$ cat config.mk
export PLATFORM = ihp-sg13g2
export DESIGN_NAME = sad_best_match
export DESIGN_NICKNAME = d
export VERILOG_FILES = /design/src/rtl/sad_best_match.sv
export SDC_FILE = /design/constraint.sdc
export NUM_CORES = 1
export LEC_CHECK = 0
export BUFFER_PORTS_ARGS = -buffer_cell sg13g2_buf_2
export CORE_ASPECT_RATIO = 1.75
export CORE_MARGIN = 17
export CORE_UTILIZATION = 45
export DETAILED_ROUTE_END_ITERATION = 7
export HOLD_SLACK_MARGIN = 0.12
export PLACE_DENSITY = 0.68
export RECOVER_POWER = 100
export SLEW_MARGIN = 20
export SYNTH_ARGS = -nofsm -noshare
export SYNTH_HDL_FRONTEND = slang
export SYNTH_SLANG_ARGS = --single-unit
$ cat constraint.sdc
create_clock -name clk_i -period 1.7 [get_ports clk_i]
set_input_delay 0.255 -clock clk_i [delete_from_list [all_inputs] [get_ports clk_i]]
set_output_delay 0.255 -clock clk_i [all_outputs]
set_load 0.005 [all_outputs]
$ cat src/rtl/sad_best_match.sv
// ---------------------------------------------------------------------------
// sad_best_match
//
// Sequences a motion-search run over N_CAND candidate block positions.
// For each candidate it pulses the sad datapath enable, waits for the
// datapath busy flag to rise and then fall, and samples the SAD result.
// It keeps the lowest SAD seen and the index of the candidate that
// produced it. If the datapath never acknowledges an enable, the run
// is aborted with a sticky error.
//
// Ports
//   clk_i       : clock, all logic on the rising edge
//   rst_i       : synchronous active-high reset
//   start_i     : start a run (sampled only while idle)
//   sad_i       : SAD result from the datapath
//   busy_i      : datapath busy flag
//   sad_enb_o   : one-cycle enable pulse to the datapath
//   cand_idx_o  : candidate currently being computed (0 when idle)
//   best_sad_o  : minimum SAD of the last run
//   best_idx_o  : candidate index that achieved best_sad_o
//   done_o      : one-cycle pulse when a run ends
//   err_o       : sticky, last run aborted by an enable timeout
//   busy_o      : high from accepted start through the done_o cycle
// ---------------------------------------------------------------------------
module sad_best_match #(
    parameter int N_CAND      = 16,
    parameter int IDX_W       = (N_CAND > 1) ? $clog2(N_CAND) : 1,
    parameter int ACK_TIMEOUT = 8
) (
    input  logic             clk_i,
    input  logic             rst_i,
    input  logic             start_i,
    input  logic [31:0]      sad_i,
    input  logic             busy_i,
    output logic             sad_enb_o,
    output logic [IDX_W-1:0] cand_idx_o,
    output logic [31:0]      best_sad_o,
    output logic [IDX_W-1:0] best_idx_o,
    output logic             done_o,
    output logic             err_o,
    output logic             busy_o
);

    typedef enum logic [2:0] {
        S_IDLE,
        S_LAUNCH,
        S_WAIT_HI,
        S_WAIT_LO,
        S_CAPTURE,
        S_FINISH
    } state_t;

    localparam int               TO_W     = $clog2(ACK_TIMEOUT + 1);
    localparam logic [IDX_W-1:0] LAST_IDX = IDX_W'(N_CAND - 1);
    localparam logic [TO_W-1:0]  TO_MAX   = TO_W'(ACK_TIMEOUT);

    state_t            state_q,    state_d;
    logic [IDX_W-1:0]  cand_idx_q, cand_idx_d;
    logic [31:0]       best_sad_q, best_sad_d;
    logic [IDX_W-1:0]  best_idx_q, best_idx_d;
    logic              err_q,      err_d;
    logic [TO_W-1:0]   to_cnt_q,   to_cnt_d;

    // State register.
    // NOTE: sequential state uses non-blocking assignments so every register
    // samples the values from before this edge, independent of block order.
    always_ff @(posedge clk_i) begin
        if (rst_i) begin
            state_q    <= S_IDLE;
            cand_idx_q <= '0;
            best_sad_q <= '1;
            best_idx_q <= '0;
            err_q      <= 1'b0;
            to_cnt_q   <= '0;
        end else begin
            state_q    <= state_d;
            cand_idx_q <= cand_idx_d;
            best_sad_q <= best_sad_d;
            best_idx_q <= best_idx_d;
            err_q      <= err_d;
            to_cnt_q   <= to_cnt_d;
        end
    end

    // Next-state and datapath update.
    always_comb begin
        // NOTE: every signal gets a hold value first, so no path through the
        // case statement can leave one unassigned and infer a latch.
        state_d    = state_q;
        cand_idx_d = cand_idx_q;
        best_sad_d = best_sad_q;
        best_idx_d = best_idx_q;
        err_d      = err_q;
        to_cnt_d   = to_cnt_q;

        unique case (state_q)
            S_IDLE: begin
                if (start_i) begin
                    state_d    = S_LAUNCH;
                    cand_idx_d = '0;
                    best_sad_d = '1;
                    best_idx_d = '0;
                    err_d      = 1'b0;
                end
            end
            S_LAUNCH: begin
                to_cnt_d = '0;
                state_d  = S_WAIT_HI;
            end
            S_WAIT_HI: begin
                // The counter is checked before incrementing, so WAIT_HI lasts
                // ACK_TIMEOUT+1 cycles when busy_i never rises.
                if (busy_i) begin
                    state_d = S_WAIT_LO;
                end else if (to_cnt_q == TO_MAX) begin
                    err_d   = 1'b1;
                    state_d = S_FINISH;
                end else begin
                    to_cnt_d = to_cnt_q + TO_W'(1);
                end
            end
            S_WAIT_LO: begin
                if (!busy_i) begin
                    state_d = S_CAPTURE;
                end
            end
            S_CAPTURE: begin
                // Strict compare: a tie keeps the earlier candidate.
                if (sad_i < best_sad_q) begin
                    best_sad_d = sad_i;
                    best_idx_d = cand_idx_q;
                end
                if (cand_idx_q == LAST_IDX) begin
                    state_d = S_FINISH;
                end else begin
                    cand_idx_d = cand_idx_q + IDX_W'(1);
                    state_d    = S_LAUNCH;
                end
            end
            S_FINISH: begin
                state_d = S_IDLE;
            end
            default: begin
                state_d = S_IDLE;
            end
        endcase
    end

    // Outputs are decoded from the registered state only.
    always_comb begin
        sad_enb_o  = (state_q == S_LAUNCH);
        done_o     = (state_q == S_FINISH);
        busy_o     = (state_q != S_IDLE);
        cand_idx_o = (state_q == S_IDLE) ? '0 : cand_idx_q;
        best_sad_o = best_sad_q;
        best_idx_o = best_idx_q;
        err_o      = err_q;
    end

endmodule

==> results of run 1 <==
## final cells by class
class	count	area, µm²
clock buffer	9	212
fill	740	5560
inverter	23	125
multi-input combinational	280	3190
sequential	48	2350
tie	48	348
timing repair buffer	112	1020
## timing repair
item                                    CTS  global route
hold buffers                              0             0
endpoints found under the setup margin    0            32
gates resized for setup                   0             4
## final timing paths
path / from / endpoint / slack [ns] / depth (start not counted)
worst min register to register: cand_idx_q[2] / cand_idx_q[2] / 0.32 / 2
worst min-delay path: start_i / state_q[1] / 0.31 / 3
worst max register to register: best_sad_o[26] / best_sad_o[13] / 0.13 / 8
worst max-delay path: best_sad_o[26] / best_sad_o[13] / 0.13 / 8
## stage by stage
step / total power, mW / util, % / TNS, ns
floorplan: 1.80 / - / 0
global placement: 1.87 / 54.9 / 0
detailed placement: 1.87 / 54.9 / -0.162
CTS: 2.55 / 56.5 / 0
global route: 2.64 / 56.6 / -0.0198
finish: 2.53 / 56.6 / 0
## where the power goes
part | internal (mW) | switching [mW]
Clock | 0.389 | 0.279
Combinational | 0.204 | 0.192
Sequential | 1.45 | 0.0185
Total | 2.04 | 0.489
## routing by layer
metal | GRT usage (%) | wire length [µm] | up-vias
Metal5 | 0 | 0 | -
Metal4 | 0.0612 | 407 | 0
Metal3 | 9.70 | 4330 | 62
Metal2 | 21.5 | 7210 | 1228
Metal1 | - | - | 1577
## flip-flops by register name, summed over array words and instances (netlist names)
register    flops
best_idx_o      4
to_cnt_q        4
best_sad_o     32
state_q         3
err_o           1
cand_idx_q      4
## worst min-delay path, delay by kind of cell
family / cells / cell delay (ns)
and+or+nand+nor: 2 / 0.11
buffers and inverters: 1 / 0.09
## synth_stat cells (all sizes together)
master and count:
o21ai 18, and3 1, xor2 10, mux2 36
a22oi 5, nand3b 2, xnor2 3, and4 2
nand2b 23, nor4 8, nand4 4, buf 22
tiehi 1, a221oi 10, a21oi 13, nand2 9
or2 33, nor2 13, inv 23, and2 3
nor3 16, dfrbpq 48, nand3 6, or3 32
a21o 4, nor2b 29
## layout by cell type, fill, tap and decap left out, types with 2 or more instances in the layout
cell              n
sg13g2_dfrbpq_1  47
sg13g2_a221oi_1  10
sg13g2_or3_1     32
sg13g2_mux2_1    36
sg13g2_nand2b_1  23
sg13g2_buf_8     13
sg13g2_buf_1     31
sg13g2_nor2b_1   29
sg13g2_nor3_1    14
sg13g2_a21o_1     4
sg13g2_xor2_1    10
sg13g2_nor3_2     2
sg13g2_tiehi     48
sg13g2_nor4_2     3
sg13g2_nor2_1    12
sg13g2_a22oi_1    5
sg13g2_nand3b_1   2
sg13g2_nand3_1    6
sg13g2_nand4_1    4
sg13g2_and2_1     3
sg13g2_xnor2_1    3
sg13g2_o21ai_1   18
sg13g2_buf_2     77
sg13g2_inv_1     23
sg13g2_a21oi_1   13
sg13g2_and4_1     2
sg13g2_nand2_1    9
sg13g2_nor4_1     5
sg13g2_or2_1     33
## cell families (layout without fill, tap and decap cells)
| group | count (synthesis) | after routing | synth area share [%] |
|---|---|---|---|
| DFF | 48 | 48 | 39.1 |
| muxes | 36 | 36 | 10.9 |
| other | 1 | 48 | 0.121 |
| AOI/OAI and AO/OA | 50 | 50 | 8.84 |
| xor gates and xnor gates | 13 | 13 | 3.14 |
| and+or+nand+nor | 181 | 181 | 30.0 |
| buffers and inverters | 45 | 144 | 7.93 |
==> impl_results.rst, run 1 <==
.. list-table::
   :header-rows: 1

   * - Metric
     - Value
   * - Fraction of layout instances using a drive strength above 1
     - 18.7%
   * - Fraction of the cycle the final worst path needs
     - 92.4%
   * - Data required time of the critical path
     - 1.76 ns
   * - Global placement routability congestion
     - 0.526
   * - Type of the worst min-delay path
     - in2reg
   * - Via count of the first global-routing pass
     - 2937
   * - Remaining global-route overflow
     - 0
   * - Number of max-capacitance violations reported
     - 0
   * - Max Clock Freq
     - 637 MHz
   * - Category of cells accounting for the largest share of critical-path delay
     - simple AND/OR/NAND/NOR gates
   * - Hold WS
     - 0.311 ns
   * - Number of register bits inferred by synthesis
     - 48
   * - Critical-path cell with the highest stage delay
     - sg13g2_nor4_2
   * - Total I/O pin count
     - 80
   * - Effective utilization at floorplan
     - 47.0%
   * - Pins over their fanout limit
     - 0
   * - Number of hold violations in the final report
     - 0
   * - Shortest clock period the worst path allows after layout
     - 1.57 ns
   * - Total number of nets in the final design
     - 558
   * - Number of standard cells after synthesis
     - 374
   * - Avg Inst Size Synth
     - 16.1 µm²
   * - Largest fanout of any net on the critical path
     - 8
   * - Chip Width
     - 121 µm
   * - Final wirelength
     - 11.9 mm
   * - Critical path class
     - reg2reg
   * - Tightest Pin Transition
     - 0.309 ns
   * - Leading cell types by total area after synthesis
     - sg13g2_dfrbpq_1, sg13g2_mux2_1, sg13g2_or3_1
   * - Buffers and inverters on the worst path
     - 2
   * - Status
     - completed
   * - Antenna Violating Nets Remaining
     - 0
   * - Area growth syn-to-layout
     - 20.4%
   * - Via/cell ratio
     - 5.51
   * - Number of buffers inserted by post-CTS setup repair
     - 0
   * - Post-Layout Cell Count
     - 520
   * - Initial antenna violation count
     - 0
   * - Total clock buffers created by CTS
     - 9
   * - H-tree levels
     - 3
   * - Distinct cell type count after synthesis
     - 32
   * - Number of rows created at floorplan
     - 39
   * - Cell at the root of the clock tree
     - sg13g2_buf_8
   * - Well tap count
     - 0
   * - Die Span Y
     - 187 µm
   * - Via count
     - 2867
   * - CTS sink cnt
     - 48
   * - Count of TritonRoute iterations in the first routing pass
     - 4
   * - Power per Cell Area
     - 349 nW/µm²
   * - Worst voltage drop across the vdd grid
     - 0.00289 V
   * - Setup Skew
     - 0.00300 ns
   * - TritonCTS clock tree
     - built
   * - WL per Instance
     - 23.0 µm
   * - Final setup violation count
     - 0
   * - DRC violations left
     - 0
   * - Most common cell on crit path
     - sg13g2_a221oi_1
   * - Placed insts
     - 511
   * - Max-slew headroom
     - 87.7%
   * - Maximum number of pins on one net before global-route repair
     - 9
   * - Clk pin slew, worst setup/hold paths
     - 0.03 ns
   * - Largest buffer count on any clock path
     - 2
   * - Post-Syn Area
     - 6010 µm²
   * - Data arrival time of the worst path
     - 1.63 ns
   * - Wire length of the first global-routing pass
     - 18.9 mm
   * - GRT Resource Usage Total
     - 7.50%
   * - DP HPWL
     - 9.85 mm
   * - Floorplan die area
     - 22700 µm²
   * - Yosys warns
     - 1
   * - Library cell with the largest summed area after synthesis
     - sg13g2_dfrbpq_1
   * - Critical path's largest stage delay
     - 0.22 ns
   * - Ordered cell list for the critical path
     - xor2_1 > nor4_2 > nand4_1 > a221oi_1 > a221oi_1 > buf_2 > buf_8 > mux2_1
   * - DP Area
     - 7030 µm²
   * - Number of port buffers
     - 79
   * - Placement-stage worst setup slack
     - -0.0196 ns
   * - Type of element launching the critical path
     - flip-flop
   * - Smallest setup slack after layout
     - 0.129 ns
   * - Total non-filler cell area in the finished layout
     - 7240 µm²
   * - Final Max Slew Viols
     - 0
   * - Final antenna diode count
     - 0
   * - Static leakage power
     - 381 nW
   * - RSZ-0062 raised after global routing
     - yes
   * - Fraction of synthesized cell area taken by the top area cell type
     - 39.1%
   * - Core box area
     - 12800 µm²
   * - Sequential element share of the synthesized area
     - 39.1%
   * - Category of the worst setup path capture point
     - flip-flop
   * - Count of routing violations after the opening detailed-route iteration
     - 153
   * - Clock insertion delay at the later pin of the skew report
     - 0.18 ns
Note: power is estimated with default switching activity, not from simulation.
==> run 2, diff against run 1 <==
--- a/config.mk
+++ b/config.mk
@@ -8,12 +8,11 @@
 export BUFFER_PORTS_ARGS = -buffer_cell sg13g2_buf_2
 export CORE_ASPECT_RATIO = 1.75
 export CORE_MARGIN = 17
-export CORE_UTILIZATION = 45
+export CORE_UTILIZATION = 56
 export DETAILED_ROUTE_END_ITERATION = 7
 export HOLD_SLACK_MARGIN = 0.12
-export PLACE_DENSITY = 0.68
+export PLACE_DENSITY = 0.82
 export RECOVER_POWER = 100
-export SLEW_MARGIN = 20
 export SYNTH_ARGS = -nofsm -noshare
 export SYNTH_HDL_FRONTEND = slang
 export SYNTH_SLANG_ARGS = --single-unit
==> run 2 against run 1 <==
  * Total power shrank 9.7%
  * Wire length up 1.9%
  * Clock power shrank 35%
  * Sequential power is essentially flat
  * Final area down 1.6%
  * Sequential share of layout area increased by 0.61 points
  * First-iteration DRC count grew 52%
  * Sequential cell count unchanged
  * Critical path type unchanged
  * Largest cell class unchanged
  * Largest power group unchanged
==> impl_results.rst, run 2 (synthesized netlist as in run 1, its figures left out) <==
.. list-table::
   :header-rows: 1

   * - Metric
     - Value
   * - Cell at the root of the clock tree
     - sg13g2_buf_4 (was sg13g2_buf_8)
   * - Power per Cell Area
     - 320 nW/µm² (was 349 nW/µm²)
   * - Max FFs per register
     - 32 (unchanged)
   * - WL per Instance
     - 23.2 µm (was 23.0 µm)
   * - Total non-filler cell area in the finished layout
     - 7130 µm² (was 7240 µm²)
   * - Critical path class
     - reg2reg (unchanged)
   * - DRC violations left
     - 0 (unchanged)
   * - Status
     - completed (unchanged)
   * - Total negative slack
     - 0 ns (unchanged)
   * - Shortest clock period the worst path allows after layout
     - 1.58 ns (was 1.57 ns)
   * - Category of the worst setup path capture point
     - flip-flop (unchanged)
   * - Die Span Y
     - 171 µm (was 187 µm)
   * - Wire length of the first global-routing pass
     - 19.5 mm (was 18.9 mm)
   * - Tightest Pin Transition
     - 0.260 ns (was 0.309 ns)
   * - Global placement routability congestion
     - 0.515 (was 0.526)
   * - DP Area
     - 7000 µm² (was 7030 µm²)
   * - Largest fanout of any net on the critical path
     - 8 (unchanged)
   * - Worst Hold Depth
     - 3 (unchanged)
   * - Total I/O pin count
     - 80 (unchanged)
   * - Fraction of layout instances using a drive strength above 1
     - 13.1% (was 18.7%)
   * - Worst reg-to-reg setup slack
     - 0.12 ns (was 0.13 ns)
   * - Number of rows created at floorplan
     - 35 (was 39)
   * - Well tap count
     - 0 (unchanged)
   * - CTS sink cnt
     - 48 (unchanged)
   * - Antenna Violating Nets Remaining
     - 0 (unchanged)
   * - Post-Layout Cell Count
     - 525 (was 520)
   * - Clock insertion delay at the later pin of the skew report
     - 0.23 ns (was 0.18 ns)
   * - Floorplan die area
     - 19200 µm² (was 22700 µm²)
   * - Placed insts
     - 510 (was 511)
   * - GRT Resource Usage Total
     - 9.08% (was 7.50%)
   * - Area growth syn-to-layout
     - 18.6% (was 20.4%)
   * - Hold WS
     - 0.253 ns (was 0.311 ns)
   * - Static leakage power
     - 225 nW (was 381 nW)
   * - Type of the worst min-delay path
     - in2reg (unchanged)
   * - Via count
     - 2960 (was 2867)
   * - DP HPWL
     - 10.1 mm (was 9.85 mm)
   * - TritonCTS clock tree
     - built (unchanged)
   * - Effective utilization at floorplan
     - 58.5% (was 47.0%)
   * - Max Clock Freq
     - 635 MHz (was 637 MHz)
   * - Via/cell ratio
     - 5.64 (was 5.51)
   * - H-tree levels
     - 3 (unchanged)
   * - Maximum number of pins on one net before global-route repair
     - 9 (unchanged)
   * - Final antenna diode count
     - 0 (unchanged)
   * - Total clock buffers created by CTS
     - 9 (unchanged)
   * - Final wirelength
     - 12.2 mm (was 11.9 mm)
   * - Via count of the first global-routing pass
     - 3040 (was 2937)
   * - Clk pin slew, worst setup/hold paths
     - 0.04 ns (was 0.03 ns)
   * - Most frequent cells in the layout
     - sg13g2_buf_1, sg13g2_tiehi, sg13g2_buf_2 (was sg13g2_buf_2, sg13g2_tiehi, sg13g2_dfrbpq_1)
   * - Max-slew headroom
     - 89.6% (was 87.7%)
   * - Final Core Density
     - 69.3% (was 56.6%)
   * - Data required time of the critical path
     - 1.81 ns (was 1.76 ns)
   * - Final setup violation count
     - 0 (unchanged)
   * - Initial antenna violation count
     - 0 (unchanged)
   * - Chip Width
     - 112 µm (was 121 µm)
   * - Most common library cell in the layout ignoring fill and taps
     - sg13g2_buf_1 (was sg13g2_buf_2)
   * - Worst voltage drop across the vdd grid
     - 0.00261 V (was 0.00289 V)
   * - Number of hold violations in the final report
     - 0 (unchanged)
   * - Core box area
     - 10300 µm² (was 12800 µm²)
   * - Final Max Slew Viols
     - 0 (unchanged)
   * - Number of port buffers
     - 79 (unchanged)
   * - Fraction of the cycle the final worst path needs
     - 92.7% (was 92.4%)
   * - Count of routing violations after the opening detailed-route iteration
     - 232 (was 153)
   * - Type of element launching the critical path
     - flip-flop (unchanged)
   * - Data arrival time of the worst path
     - 1.69 ns (was 1.63 ns)
   * - Setup Skew
     - 0.00423 ns (was 0.00300 ns)
   * - Count of TritonRoute iterations in the first routing pass
     - 4 (unchanged)
   * - Largest buffer count on any clock path
     - 2 (unchanged)
   * - Remaining global-route overflow
     - 0 (unchanged)
   * - Total number of nets in the final design
     - 563 (was 558)
   * - Pins over their fanout limit
     - 0 (unchanged)
   * - Number of max-capacitance violations reported
     - 0 (unchanged)
   * - Cell count of the worst reg-to-reg path
     - 8 (unchanged)
run 2: repair_timing:
item	4_1_cts	5_1_grt
gates resized for setup	0	10
setup endpoints to repair	0	33
setup buffers	0	6
hold buffers	0	0
run 2: final timing paths:
check | from | endpoint
worst min-delay path | start_i | state_q[1]
worst max-delay path | state_q[1] | best_sad_o[22]
worst max register to register | state_q[1] | best_sad_o[22]
worst min register to register | cand_idx_q[2] | cand_idx_q[2]
run 2: area by class of cell:
| class | count | area, µm² |
|---|---|---|
| sequential | 48 | 2360 |
| inverter | 23 | 125 |
| multi-input combinational | 280 | 3190 |
| fill | 561 | 3160 |
| tie | 48 | 348 |
| timing repair buffer | 117 | 980 |
| clock buffer | 9 | 131 |
run 2: routing by layer:
layer	share of wire (%)	GRT usage, %	up-vias	wire, µm
Metal1	-	-	1591	-
Metal2	61	26.6	1300	7460
Metal3	36	11.2	69	4330
Metal4	3.1	0.421	0	374
Metal5	0	0	-	0
run 2: stage by stage:
stage	setup WS (ns)	total power [mW]
2_1_floorplan	0.260	1.80
3_3_place_gp	0.0349	1.85
3_5_place_dp	-0.0149	1.86
4_1_cts	0.0608	2.29
5_1_grt	-0.00360	2.38
6_report	0.125	2.28
run 2: critical path, cell delays in order (launching register included):
cell,delay (ns)
sg13g2_dfrbpq_1,0.27
sg13g2_nor3_2,0.08
sg13g2_a221oi_1,0.20
sg13g2_nand4_1,0.19
sg13g2_a221oi_1,0.18
sg13g2_a221oi_1,0.16
sg13g2_buf_2,0.14
sg13g2_buf_8,0.10
sg13g2_mux2_1,0.13
run 2: power by group:
part | internal [mW] | switching [mW]
Combinational | 0.195 | 0.194
Clock | 0.195 | 0.237
Sequential | 1.44 | 0.0189
Total | 1.83 | 0.451
